`src/rtl/proj_index_gen.sv`:
```
// ---------------------------------------------------------------------------
// Module      : proj_index_gen
// Description : Strided, multi-pass index generator with valid/ready output.
// Revision    : 1.0  initial release
// ---------------------------------------------------------------------------
`default_nettype none

package proj_pkg;
   localparam int INDICE_LEN = 8;
endpackage

module proj_index_gen #(
   parameter int INDICE_LEN = proj_pkg::INDICE_LEN,
   parameter int PASS_LEN   = 4
) (
   input  logic                  clk,
   input  logic                  rst,
   input  logic                  start,
   input  logic                  abort,
   input  logic [INDICE_LEN-1:0] cfg_last,
   input  logic [INDICE_LEN-1:0] cfg_stride,
   input  logic [PASS_LEN-1:0]   cfg_passes,
   input  logic                  cfg_wrap,
   input  logic                  out_ready,
   output logic [INDICE_LEN-1:0] out_index,
   output logic [PASS_LEN-1:0]   out_pass,
   output logic                  out_valid,
   output logic                  out_last_pass_beat,
   output logic                  out_last,
   output logic                  busy,
   output logic                  done,
   output logic                  cfg_err
);

   typedef enum logic [1:0] {
      S_IDLE = 2'd0,
      S_RUN  = 2'd1,
      S_DONE = 2'd2
   } state_t;

   state_t                r_state;
   logic [INDICE_LEN-1:0] r_index;
   logic [PASS_LEN-1:0]   r_pass;
   logic                  r_start_prev;
   logic                  r_cfg_err;
   logic [INDICE_LEN-1:0] r_last;
   logic [INDICE_LEN-1:0] r_stride;
   logic [PASS_LEN-1:0]   r_passes;
   logic                  r_wrap;

   state_t                w_state_nxt;
   logic [INDICE_LEN-1:0] w_index_nxt;
   logic [PASS_LEN-1:0]   w_pass_nxt;
   logic                  w_cfg_err_nxt;
   logic                  w_latch;
   logic                  w_start_edge;
   logic                  w_run;
   logic                  w_xfer;
   logic                  w_eop;
   logic                  w_final_pass;
   logic [INDICE_LEN:0]   w_sum;

   // One extra bit so the end-of-pass test never sees a wrapped sum.
   assign w_sum        = {1'b0, r_index} + {1'b0, r_stride};
   assign w_eop        = (w_sum > {1'b0, r_last});
   assign w_final_pass = (r_pass == r_passes);
   assign w_run        = (r_state == S_RUN);
   assign w_xfer       = w_run & out_ready;
   assign w_start_edge = start & ~r_start_prev;

   always_comb begin
      w_state_nxt   = r_state;
      w_index_nxt   = r_index;
      w_pass_nxt    = r_pass;
      w_cfg_err_nxt = 1'b0;
      w_latch       = 1'b0;
      case (r_state)
         S_IDLE: begin
            if (w_start_edge) begin
               if (cfg_stride != '0) begin
                  w_latch     = 1'b1;
                  w_state_nxt = S_RUN;
                  w_index_nxt = '0;
                  w_pass_nxt  = '0;
               end else begin
                  w_cfg_err_nxt = 1'b1;
               end
            end
         end
         S_RUN: begin
            if (abort) begin
               w_state_nxt = S_IDLE;
               w_index_nxt = '0;
               w_pass_nxt  = '0;
            end else if (w_xfer) begin
               if (!w_eop) begin
                  w_index_nxt = w_sum[INDICE_LEN-1:0];
               end else if (!w_final_pass) begin
                  w_index_nxt = '0;
                  w_pass_nxt  = r_pass + PASS_LEN'(1);
               end else begin
                  w_index_nxt = '0;
                  w_pass_nxt  = '0;
                  if (!r_wrap) begin
                     w_state_nxt = S_DONE;
                  end
               end
            end
         end
         S_DONE: begin
            w_state_nxt = S_IDLE;
         end
         default: begin
            w_state_nxt = S_IDLE;
            w_index_nxt = '0;
            w_pass_nxt  = '0;
         end
      endcase
   end

   always_ff @(posedge clk) begin
      if (rst) begin
         r_state      <= S_IDLE;
         r_index      <= '0;
         r_pass       <= '0;
         r_start_prev <= 1'b0;
         r_cfg_err    <= 1'b0;
         r_last       <= '0;
         r_stride     <= '0;
         r_passes     <= '0;
         r_wrap       <= 1'b0;
      end else begin
         r_state      <= w_state_nxt;
         r_index      <= w_index_nxt;
         r_pass       <= w_pass_nxt;
         r_start_prev <= start;
         r_cfg_err    <= w_cfg_err_nxt;
         if (w_latch) begin
            r_last   <= cfg_last;
            r_stride <= cfg_stride;
            r_passes <= cfg_passes;
            r_wrap   <= cfg_wrap;
         end
      end
   end

   assign out_index          = r_index;
   assign out_pass           = r_pass;
   assign out_valid          = w_run;
   assign busy               = w_run;
   assign done               = (r_state == S_DONE);
   assign cfg_err            = r_cfg_err;
   assign out_last_pass_beat = w_run & w_eop;
   assign out_last           = w_run & w_eop & w_final_pass;

endmodule

`default_nettype wire

```
`config.mk`:
```
export PLATFORM = ihp-sg13g2
export DESIGN_NAME = proj_index_gen
export DESIGN_NICKNAME = d
export VERILOG_FILES = /design/src/rtl/proj_index_gen.sv
export SDC_FILE = /design/constraint.sdc
export NUM_CORES = 1
export LEC_CHECK = 0
export BUFFER_PORTS_ARGS = -buffer_cell sg13g2_buf_1
export CAP_MARGIN = 20
export CORE_UTILIZATION = 61
export DETAILED_ROUTE_END_ITERATION = 16
export PLACE_DENSITY = 0.87
export SLEW_MARGIN = 20
export SYNTH_ARGS = -nofsm -noshare
export SYNTH_HDL_FRONTEND = slang
export SYNTH_SLANG_ARGS = --single-unit
```
`constraint.sdc`:
```
create_clock -name clk -period 5.5 [get_ports clk]
set_clock_uncertainty 0.15 [all_clocks]
set_input_delay 1.1 -clock clk [delete_from_list [all_inputs] [get_ports clk]]
set_output_delay 1.1 -clock clk [all_outputs]
set_load 0.01 [all_outputs]
```
After elaboration in Yosys (flattened, before gate mapping)

Index checks and enable logic that the tools add are counted.

$add $sub $neg: 2
Order comparisons: 1
Reduce and logical (&&, ||, !) cells: 6
Multiplexer cells: 25
Bitwise logic cells: 8
Eq/ne operators: 9

Operators by type and width:

| kind                                                                  | number |
|---|---|
| 8-bit two-way mux                                                     | 5 |
| 4-bit two-way mux                                                     | 6 |
| 8-bit one-hot mux with 3 select lines                                 | 1 |
| 2-bit two-way mux                                                     | 7 |
| 4-bit one-hot mux with 3 select lines                                 | 1 |
| 8-bit by 8-bit adder with 9-bit output                                | 1 |
| 9-bit by 8-bit greater-than comparator with 1-bit output              | 1 |
| 3-bit by 2-bit != test with 1-bit output, second input constant       | 3 |
| 8-bit nonzero test                                                    | 1 |
| 6-bit AND reduction                                                   | 1 |
| 5-bit AND reduction                                                   | 1 |
| 4-bit by 1-bit adder with 4-bit output, second input constant         | 1 |
| 1-bit bitwise AND                                                     | 4 |
| 4-bit equality test                                                   | 1 |
| 1-bit two-way mux                                                     | 4 |
| 2-bit != test, second input constant                                  | 2 |
| 1-bit NOT                                                             | 4 |
| 2-bit one-hot mux with 2 select lines                                 | 1 |
| 4-bit AND reduction                                                   | 1 |
| 3-bit != test, second input constant                                  | 1 |
| 3-bit OR reduction                                                    | 1 |
| 2-bit by 1-bit equality test with 1-bit output, second input constant | 1 |
| 2-bit equality test, second input constant                            | 1 |
| 2-bit logical NOT                                                     | 1 |

Input bits: 26
Word-level logic and storage cells: 60
Register bits after elaboration: 37
Output and inout bits: 18

Depth between registers and ports, before layout

Gate-level depths: netlist of run 1.

Depth after elaboration: 6
Mapped depth: 15
Depth with buffers taken out: 12

Worst setup path before layout of run 1

OpenSTA, ideal clock, no wires.

Path kind: reg2out
From: reg r_index[0] (netlist: out_index[0])
To: out out_last
Path buffers: 2
Setup slack: 2.514 ns
Required time: 4.250 ns
Stages on the path, launching flop included: 14
Arrival: 1.736 ns
Path through: dfrbpq_1 > nand3_1 > a21oi_2 > xnor2_1 > nor3_2 > a221oi_1 > a21o_1 > o21ai_1 > nand4_1 > a21oi_2 > nand3_1 > buf_2 > buf_2 > nor3_1

Cells in the longest elaborated chain, start to end: 4

RTL lines:

| what                                                     | RTL line | source |
|---|---|---|
| start: declaration                                       | 42       | `logic [INDICE_LEN-1:0] r_index;` |
| start signal: assignment                                 | 134      | `r_index <= w_index_nxt;` |
| 8-bit by 8-bit adder with 9-bit output                   | 64       | `assign w_sum = {1'b0, r_index} + {1'b0, r_stride};` |
| 9-bit by 8-bit greater-than comparator with 1-bit output | 65       | `assign w_eop = (w_sum > {1'b0, r_last});` |
| 1-bit bitwise AND (2 in series)                          | 154      | `assign out_last = w_run & w_eop & w_final_pass;` |
| end: declaration                                         | 29       | `output logic out_last,` |

Every way passes these cells.

Worst setup path after layout of run 1

From: reg r_stride[0]
To: out out_last

Cells in the longest elaborated chain, start to end: 4

RTL lines:

| what                                                     | RTL line | source |
|---|---|---|
| start: declaration                                       | 47       | `logic [INDICE_LEN-1:0] r_stride;` |
| start signal: assignment                                 | 140      | `r_stride <= cfg_stride;` |
| 8-bit by 8-bit adder with 9-bit output                   | 64       |  |
| 9-bit by 8-bit greater-than comparator with 1-bit output | 65       |  |
| 1-bit bitwise AND (2 in series)                          | 154      |  |

Every way passes these cells.

==> results of run 1 <==
[through the flow]
step	area [um^2]	power (mW)	setup slack [ns]	util
after floorplan	4530	0.501	2.51	-
after global placement	4800	0.527	2.37	0.728
after detailed placement	4800	0.532	2.28	0.728
after CTS	4940	0.654	2.04	0.750
after global routing	4940	0.684	1.80	0.750
final	4940	0.650	1.99	0.750
[metal layers]
| metal | share of wire | global-route usage | wire, um |
|---|---|---|---|
| Metal5 | 0 | 0 | 0 |
| Metal4 | 0.044 | 0 | 352 |
| Metal3 | 0.42 | 0.122 | 3320 |
| Metal2 | 0.54 | 0.225 | 4280 |
[flip-flops by register name (all words and copies together), names as in the netlist, 2 cells and up]
| register | flops |
|---|---|
| r_state | 2 |
| r_last | 8 |
| out_index | 8 |
| out_pass | 4 |
| r_stride | 8 |
| r_passes | 4 |
[placed cells by master, fill, tap and decap left out, types with 12 or more instances in the layout]
cell type  Yosys  routed
buf_1         10      61
inv_1         14      17
o21ai_1       15      15
tiehi          1      37
nand2_1       63      63
dfrbpq_1      37      37
a21oi_1       34      34
nor2_1        13      13
nor3_1        15      15
xnor2_1       12      12
[synthesized netlist by cell type (all sizes together)]
cell	count	area share
nand2b	5	0.011
dlygate4sd2	2	0.0068
and4	1	0.0038
or3	1	0.0030
and2	5	0.011
nor2b	4	0.0085
or4	2	0.0068
nand4	5	0.013
nor2	13	0.022
dfrbpq	37	0.42
buf	16	0.034
o21ai	15	0.032
or2	8	0.018
mux2	1	0.0043
a22oi	4	0.010
nand2	63	0.11
a21oi	38	0.086
tiehi	1	0.0017
and3	2	0.0060
xnor2	12	0.041
nor4	10	0.028
a221oi	3	0.010
nand3b	3	0.0089
inv	14	0.018
xor2	5	0.017
nand3	11	0.023
a21o	3	0.0089
nor3	16	0.036
[worst min-delay path by stage]
stage,end,depth (start not counted)
floorplan,r_last[2],2
global placement,r_last[2],2
detailed placement,r_last[5],2
CTS,r_last[5],2
global route,r_last[2],2
finish,r_last[5],2
[final cells by class]
type	instances	area, um^2	area share
tie	37	269	0.0543
clock buffer	9	131	0.0264
timing repair buffer	61	443	0.0895
clock inverter	3	16.3	0.00330
multi-input combinational	230	2200	0.444
inverter	14	76.2	0.0154
sequential	37	1810	0.367
[power breakdown]
group	switching [mW]	internal (mW)	total, mW
Combinational	0.0818	0.0465	0.128
Clock	0.0595	0.0615	0.121
Sequential	0.0119	0.389	0.401
[worst max-delay path: cells and delay by family (launching register included)]
family,cells,cell delay (ns)
buffers and inverters,2,0.26
AND/OR/NAND/NOR,6,1.00
AO/OA/AOI/OAI,4,0.43
XOR/XNOR,1,0.14
flip-flops,1,0.20
[logic make-up (layout without fill, tap and decap cells)]
group	count (synthesis)	after routing	share of synthesized area
DFF	37	37	0.425
other	1	37	0.00170
buffers and inverters	32	87	0.0591
xor gates and xnor gates	17	17	0.0578
muxes	1	1	0.00425
AOI/OAI and AO/OA	63	63	0.147
and+or+nand+nor	149	149	0.306
==> flow_metrics.py, run 1 <==
metrics = {
    "grt": {
        "grt_first_pass_wirelength_um": 13400,
        "grt_max_degree": 9,
        "grtUsageTotal": 0.0836,
        "antenna_found_initial": 0,
        "grt_pass1_vias": 2266,
        "overflow": 0,
    },
    "synth": {
        "yosysSeqAreaShare": 0.425,
        "syn_area_um2": 4270,
        "yosys_warnings": 1,
        "syn_avg_cell_area_um2": 14.2,
        "syn_inst": 300,
        "synth-seq-cells": 37,
        "ys_types": 35,
    },
    "finish": {
        "syn_to_final_growth_pct": 15.8,
        "fillerInstances": 335,
        "diodes": 0,
        "num-nets-final": 416,
        "final_layout_size_suffix_gt1_frac": 0.0486,
        "finalNonFillerCells": 391,
    },
    "critical_path": {
        "crit_type": "reg2out",
        "crit_chain": "buf_1 > nand3_1 > a21oi_2 > xnor2_1 > nor3_2 > a221oi_1 > a21o_1 > o21ai_1 > nand4_1 > nand2_1 > nand3_1 > nor3_1 > buf_1",
        "reg2reg_from": "r_stride[0]",
        "cpMaxStageDelayCell": "nand3_1",
        "path_max_fanout": 6,
        "slowest_delay_ns": 0.26,
        "ff2ff_setup_slack_ns": 2.97,
        "startpoint": "r_stride[0]",
        "cp.required_ns": 4.25,
        "cp-endpoint": "out_last",
        "cp.arrival_ns": 2.26,
        "start_kind": "register",
        "reg2reg_depth": 15,
        "end_kind": "output port",
        "r2r-end": "out_pass[0]",
    },
    "hold_path": {
        "min_path_type": "reg2reg",
        "min_from": "r_last[5]",
    },
    "placement": {
        "dp_cells": 379,
        "routabilityCongestion": 0.513,
        "dp_hpwl_um": 6470,
        "io_buffers": 43,
    },
    "sta": {
        "rsz0062_at_grt": "no",
        "timing.final.crit_share": 0.638,
        "final.setup.tns_ns": 0,
        "slew_viol_final": 0,
        "relSlewSlack": 0.835,
        "min_period_ns": 3.51,
        "finalSetupViolCount": 0,
        "max_freq_mhz": 285,
        "drv_fanout": 0,
        "worstMarginPinSlew_ns": 0.412,
        "hold_viol_final": 0,
        "holdWs_ns": 0.153,
    },
    "drt": {
        "drtPass1Iterations": 4,
        "initialDrtViolationCount": 155,
        "vias": 2216,
        "wire_per_inst_um": 20.3,
        "antenna_left": 0,
        "viasPerCell": 5.67,
        "drc": 0,
        "wl_um": 7950,
    },
    "cts": {
        "tritoncts": "done",
        "root_buffer": "buf_4",
        "cts_buffers": 9,
        "cts.path.max_buffers": 2,
        "cts-htree-levels": 3,
        "clock_latency_ns": 0.22,
        "clkTransAtPathRegs_ns": 0.04,
        "postCtsSetupBuffers": 0,
        "cts.sinks": 37,
        "cts_resized": 0,
        "cts_hold_buffers": 0,
    },
    "floorplan": {
        "tap-cell-count": 0,
        "start_util": 0.648,
        "coreArea_um2": 6590,
        "rows": 21,
        "ios": 44,
        "die_area_um2": 14100,
        "die_x_um": 119,
        "die_h_um": 119,
    },
    "power": {
        "ir_drop_uv": 834,
        "p_leak_nw": 118,
        "powerDensity_nw_per_um2": 132,
    },
    "job": {
        "cap_violations": 0,
    },
    "status": {
        "status": "finished clean",
    },
}
Note: power is estimated with default switching activity, not from simulation.
==> inputs of run 2 (changes only) <==
--- a/config.mk
+++ b/config.mk
@@ -7,9 +7,9 @@
 export LEC_CHECK = 0
 export BUFFER_PORTS_ARGS = -buffer_cell sg13g2_buf_1
 export CAP_MARGIN = 20
-export CORE_UTILIZATION = 61
+export CORE_UTILIZATION = 51
 export DETAILED_ROUTE_END_ITERATION = 16
-export PLACE_DENSITY = 0.87
+export PLACE_DENSITY = 0.77
 export SLEW_MARGIN = 20
 export SYNTH_ARGS = -nofsm -noshare
 export SYNTH_HDL_FRONTEND = slang
==> constraint.sdc (replaced) <==
create_clock -name clk -period 3.02 [get_ports clk]
set_clock_uncertainty 0.15 [all_clocks]
set_input_delay 0.604 -clock clk [delete_from_list [all_inputs] [get_ports clk]]
set_output_delay 0.604 -clock clk [all_outputs]
set_load 0.01 [all_outputs]
==> run 2 against run 1 <==
Register-to-register slack worse by 2.4 ns. Total power is 83% higher. Via count rose by 0.50%. Hold slack improved by 0.00083 ns. Critical path type unchanged. Largest cell class unchanged.
==> flow_metrics.py, run 2 (synthesis gave the netlist of run 1 again) <==
metrics = {
    "hold_path": {
        "min_path_type": "reg2reg",
        "min_from": "r_last[5]",
    },
    "floorplan": {
        "die_x_um": 126,
        "start_util": 0.538,
        "die_area_um2": 16000,
        "rows": 23,
        "ios": 44,
        "coreArea_um2": 7930,
        "tap-cell-count": 0,
        "die_h_um": 126,
    },
    "drt": {
        "viasPerCell": 5.65,
        "drtPass1Iterations": 4,
        "vias": 2227,
        "initialDrtViolationCount": 129,
        "wire_per_inst_um": 20.5,
        "wl_um": 8060,
        "antenna_left": 0,
        "drc": 0,
    },
    "cts": {
        "cts-htree-levels": 3,
        "cts.sinks": 37,
        "cts.path.max_buffers": 2,
        "cts_buffers": 9,
        "clkTransAtPathRegs_ns": 0.04,
        "tritoncts": "done",
        "clock_latency_ns": 0.22,
        "root_buffer": "buf_4",
    },
    "critical_path": {
        "cp.required_ns": 2.27,
        "cpMaxStageDelayCell": "dfrbpq_1",
        "cp.arrival_ns": 2.06,
        "slowest_delay_ns": 0.20,
        "end_kind": "output port",
        "path_max_fanout": 6,
        "start_kind": "register",
        "crit_chain": "buf_1 > nand3_1 > a21oi_2 > xnor2_1 > nor3_2 > a221oi_1 > a21o_1 > o21ai_1 > nand4_1 > buf_2 > a21oi_2 > nand3_1 > nor3_1 > buf_2",
        "reg2reg_from": "r_stride[0]",
        "path_buf_inv": 3,
        "startpoint": "r_stride[0]",
        "cp_top_family": "simple AND/OR/NAND/NOR gates",
        "crit_type": "reg2out",
    },
    "grt": {
        "grt_first_pass_wirelength_um": 13200,
        "grt_max_degree": 9,
        "grtUsageTotal": 0.0739,
        "overflow": 0,
        "grt_pass1_vias": 2202,
        "antenna_found_initial": 0,
    },
    "sta": {
        "layout_setup_ws_ns": 0.203,
        "finalSetupViolCount": 0,
        "worstMarginPinSlew_ns": 0.374,
        "relSlewSlack": 0.851,
        "timing.final.crit_share": 0.933,
        "max_freq_mhz": 355,
        "holdWs_ns": 0.154,
        "slew_viol_final": 0,
        "drv_fanout": 0,
        "hold_viol_final": 0,
        "min_period_ns": 2.82,
    },
    "power": {
        "power_switching_uw": 283,
        "seqPwrFrac": 0.612,
        "powerDensity_nw_per_um2": 240,
        "ir_drop_uv": 1490,
        "p_leak_nw": 201,
        "combPwrFrac": 0.203,
        "p_sw_frac": 0.237,
        "power_mw": 1.19,
        "pwr-share-clk": 0.185,
        "p_int_uw": 910,
    },
    "finish": {
        "diodes": 0,
        "final_common_cell": "nand2_1",
        "final_area_um2": 4970,
        "final_layout_size_suffix_gt1_frac": 0.0558,
        "final_util": 0.627,
        "num-nets-final": 419,
        "syn_to_final_growth_pct": 16.5,
        "mostFrequentLayoutCells": "nand2_1 (63), buf_1 (62), dfrbpq_1 (37), tiehi (37), a21oi_1 (34)",
    },
    "status": {
        "status": "finished clean",
    },
    "placement": {
        "dpl-instance-area_um2": 4800,
        "io_buffers": 43,
        "pre_cts_slack_ns": 0.405,
        "dp_hpwl_um": 6570,
        "routabilityCongestion": 0.523,
    },
    "job": {
        "cap_violations": 0,
    },
}
==> run 2: layout make-up <==
class | instances | area (um^2)
sequential | 37 | 1810
fill | 430 | 2960
tie | 37 | 269
clock inverter | 3 | 16.3
multi-input combinational | 230 | 2200
timing repair buffer | 64 | 468
clock buffer | 9 | 131
inverter | 14 | 76.2
==> run 2: path summary, 6_finish.rpt <==
path                                   end  slack (ns)  cells after the start
worst max register to register  r_state[1]        0.59                     16
worst max-delay path              out_last        0.20                     14
worst min register to register   r_last[5]        0.15                      2
worst min-delay path             r_last[5]        0.15                      2
==> run 2: routing by layer <==
layer / routed length [um] / vias to the layer above / track usage
Metal5: 22 / - / 0
Metal4: 345 / 2 / 0
Metal3: 3470 / 62 / 0.111
Metal2: 4220 / 959 / 0.194
Metal1: - / 1204 / -
==> run 2: repair_timing <==
item | in CTS | in global routing
setup buffers | 0 | 2
gates resized for setup | 0 | 2
hold buffers | 0 | 0
endpoints found under the setup margin | 0 | 1
==> run 2: per-stage QoR <==
stage / TNS, ns / cells
floorplan: 0 / 336
global placement: 0 / 380
global route: -0.0132 / 394
detailed placement: 0 / 380
CTS: 0 / 392
finish: 0 / 394
==> run 2: worst min-delay path, stage by stage, from the launching register on <==
cell	delay (ns)
dfrbpq_1	0.18
nand2_1	0.04
a21oi_1	0.05
==> run 2: power by group through the flow <==
stage | clock network, mW | logic [mW] | registers, mW
final | 0.221 | 0.242 | 0.730
after global routing | 0.249 | 0.271 | 0.733
after CTS | 0.231 | 0.236 | 0.730
after detailed placement | 0 | 0.236 | 0.738
after global placement | 0 | 0.229 | 0.737
after floorplan | 0 | 0.182 | 0.731
==> inputs of run 3 (changes only) <==
--- a/config.mk
+++ b/config.mk
@@ -7,9 +7,9 @@
 export LEC_CHECK = 0
 export BUFFER_PORTS_ARGS = -buffer_cell sg13g2_buf_1
 export CAP_MARGIN = 20
-export CORE_UTILIZATION = 51
+export CORE_UTILIZATION = 57
 export DETAILED_ROUTE_END_ITERATION = 16
-export PLACE_DENSITY = 0.77
+export PLACE_DENSITY = 0.82
 export SLEW_MARGIN = 20
 export SYNTH_ARGS = -nofsm -noshare
 export SYNTH_HDL_FRONTEND = slang
==> constraint.sdc (replaced) <==
create_clock -name clk -period 3.15 [get_ports clk]
set_clock_uncertainty 0.15 [all_clocks]
set_input_delay 0.63 -clock clk [delete_from_list [all_inputs] [get_ports clk]]
set_output_delay 0.63 -clock clk [all_outputs]
set_load 0.01 [all_outputs]
==> run 3 against run 2 <==
Routed wire length rose by 3.6%. Utilization rose by 6.9 points. Largest cell class unchanged. Cell count did not move. Critical endpoint unchanged.
==> flow_metrics.py, run 3 (synthesis gave the netlist of run 1 again) <==
metrics = {
    "critical_path": {
        "ff2ff_setup_slack_ns": 0.67,
        "start_kind": "register",
        "crit_type": "reg2out",
        "cp.arrival_ns": 2.21,
        "reg2reg_depth": 16,
        "cp.required_ns": 2.37,
        "cpMaxStageDelayCell": "nand4_1",
        "r2r-end": "out_index[4]",
        "startpoint": "r_stride[0]",
        "crit_chain": "buf_1 > nand3_1 > a21oi_2 > xnor2_1 > nor3_2 > nand2b_1 > o21ai_1 > o21ai_1 > nand4_1 > o21ai_1 > nand3_1 > buf_4 > nor3_1 > buf_1",
        "path_common_cell": "o21ai_1",
        "slowest_delay_ns": 0.23,
        "path_max_fanout": 6,
        "reg2reg_from": "r_stride[0]",
        "end_kind": "output port",
    },
    "drt": {
        "dr_wl_metal4_um": 331,
        "drtPass1Iterations": 4,
        "drc": 0,
        "antenna_left": 0,
        "wl_um": 8350,
        "wire_per_inst_um": 21.2,
        "wl_metal2_um": 4380,
        "highest_layer": "Metal5",
        "viasPerCell": 5.79,
        "wl_metal3_um": 3630,
        "vias": 2280,
        "initialDrtViolationCount": 125,
    },
    "cts": {
        "cts.path.max_buffers": 2,
        "cts_resized": 0,
        "clkTransAtPathRegs_ns": 0.04,
        "root_buffer": "buf_4",
        "cts-htree-levels": 3,
        "clock_latency_ns": 0.22,
        "cts_buffers": 9,
        "tritoncts": "done",
        "cts.sinks": 37,
    },
    "sta": {
        "max_freq_mhz": 334,
        "hold_viol_final": 0,
        "timing.final.crit_share": 0.950,
        "worstMarginPinSlew_ns": 0.454,
        "final.setup.tns_ns": 0,
        "relSlewSlack": 0.819,
        "min_period_ns": 2.99,
        "drv_fanout": 0,
        "slew_viol_final": 0,
        "finalSetupViolCount": 0,
    },
    "power": {
        "powerDensity_nw_per_um2": 233,
        "ir_drop_uv": 4170,
        "power_mw": 1.16,
        "p_leak_nw": 146,
    },
    "floorplan": {
        "ios": 44,
        "die_h_um": 122,
        "rows": 22,
        "die_x_um": 122,
        "start_util": 0.598,
        "tap-cell-count": 0,
        "coreArea_um2": 7150,
        "die_area_um2": 14800,
    },
    "status": {
        "status": "finished clean",
    },
    "finish": {
        "mostFrequentLayoutCells": "nand2_1 (63), buf_1 (63), dfrbpq_1 (37), tiehi (37), a21oi_1 (34)",
        "num-nets-final": 419,
        "final_layout_size_suffix_gt1_frac": 0.0508,
        "final_area_um2": 4970,
        "syn_to_final_growth_pct": 16.5,
        "regArea_um2": 1810,
        "diodes": 0,
        "finalNonFillerCells": 394,
        "multi_input_area_um2": 2200,
        "fillerInstances": 400,
    },
    "grt": {
        "grt_max_degree": 9,
        "grt_first_pass_wirelength_um": 13600,
        "grt_pass1_vias": 2327,
        "grtUsageTotal": 0.0806,
        "overflow": 0,
        "antenna_found_initial": 0,
    },
    "placement": {
        "dpl-instance-area_um2": 4800,
        "dp_hpwl_um": 6720,
        "routabilityCongestion": 0.538,
        "io_buffers": 43,
        "dp_cells": 379,
    },
    "hold_path": {
        "min_path_type": "reg2reg",
        "whs_path_depth": 2,
        "min_from": "r_passes[3]",
        "hold_path_end": "r_passes[3]",
    },
    "job": {
        "cap_violations": 0,
    },
}
==> run 3: cell types whose count changed in the layout (fill, tap and decap cells not counted) <==
cell	delta
buf_2	-2
buf_1	+1
buf_4	+1
nor2_1	+1
nor2_2	-1
==> run 3: repair_timing <==
action,in CTS,in global routing
setup endpoints to repair,0,2
hold buffers,0,0
setup buffers,0,3
==> run 3: worst max-delay path by stage <==
stage	endpoint
3_3_place_gp	out_last
3_5_place_dp	out_last
2_1_floorplan	out_last
6_report	out_last
4_1_cts	out_last
5_1_grt	out_last
==> run 3: power by group <==
group	switching [mW]	internal, mW
registers	0.0201	0.679
logic	0.149	0.0908
clock network	0.111	0.108
total	0.280	0.877
==> run 3: cell type report <==
cell class                      count  share of cell area
Clock buffer                        9              0.0263
Clock inverter                      3             0.00328
Inverter                           14              0.0153
Multi-Input combinational cell    230               0.442
Sequential cell                    37               0.364
Tie cell                           37              0.0540
Timing Repair Buffer               64              0.0949
==> run 3: per-layer routing <==
layer,track usage,up-vias
Metal5,0,-
Metal4,0,2
Metal3,0.128,76
Metal2,0.204,997
Metal1,-,1205
==> run 3: worst max-delay path: cells and delay by family, from the launching register on <==
family                    cells  cell delay (ns)
and+or+nand+nor               6             0.82
AOI/OAI and AO/OA             4             0.45
buffers and inverters         3             0.36
DFF                           1             0.21
xor gates and xnor gates      1             0.14
==> run 3: stage by stage <==
stage	hold slack [ns]	setup WS, ns	utilization
6_report	0.158	0.158	0.696
5_1_grt	0.169	-0.0156	0.696
4_1_cts	0.154	0.126	0.692
3_5_place_dp	0.142	0.373	0.671
3_3_place_gp	0.137	0.489	0.671
2_1_floorplan	0.128	0.634	-
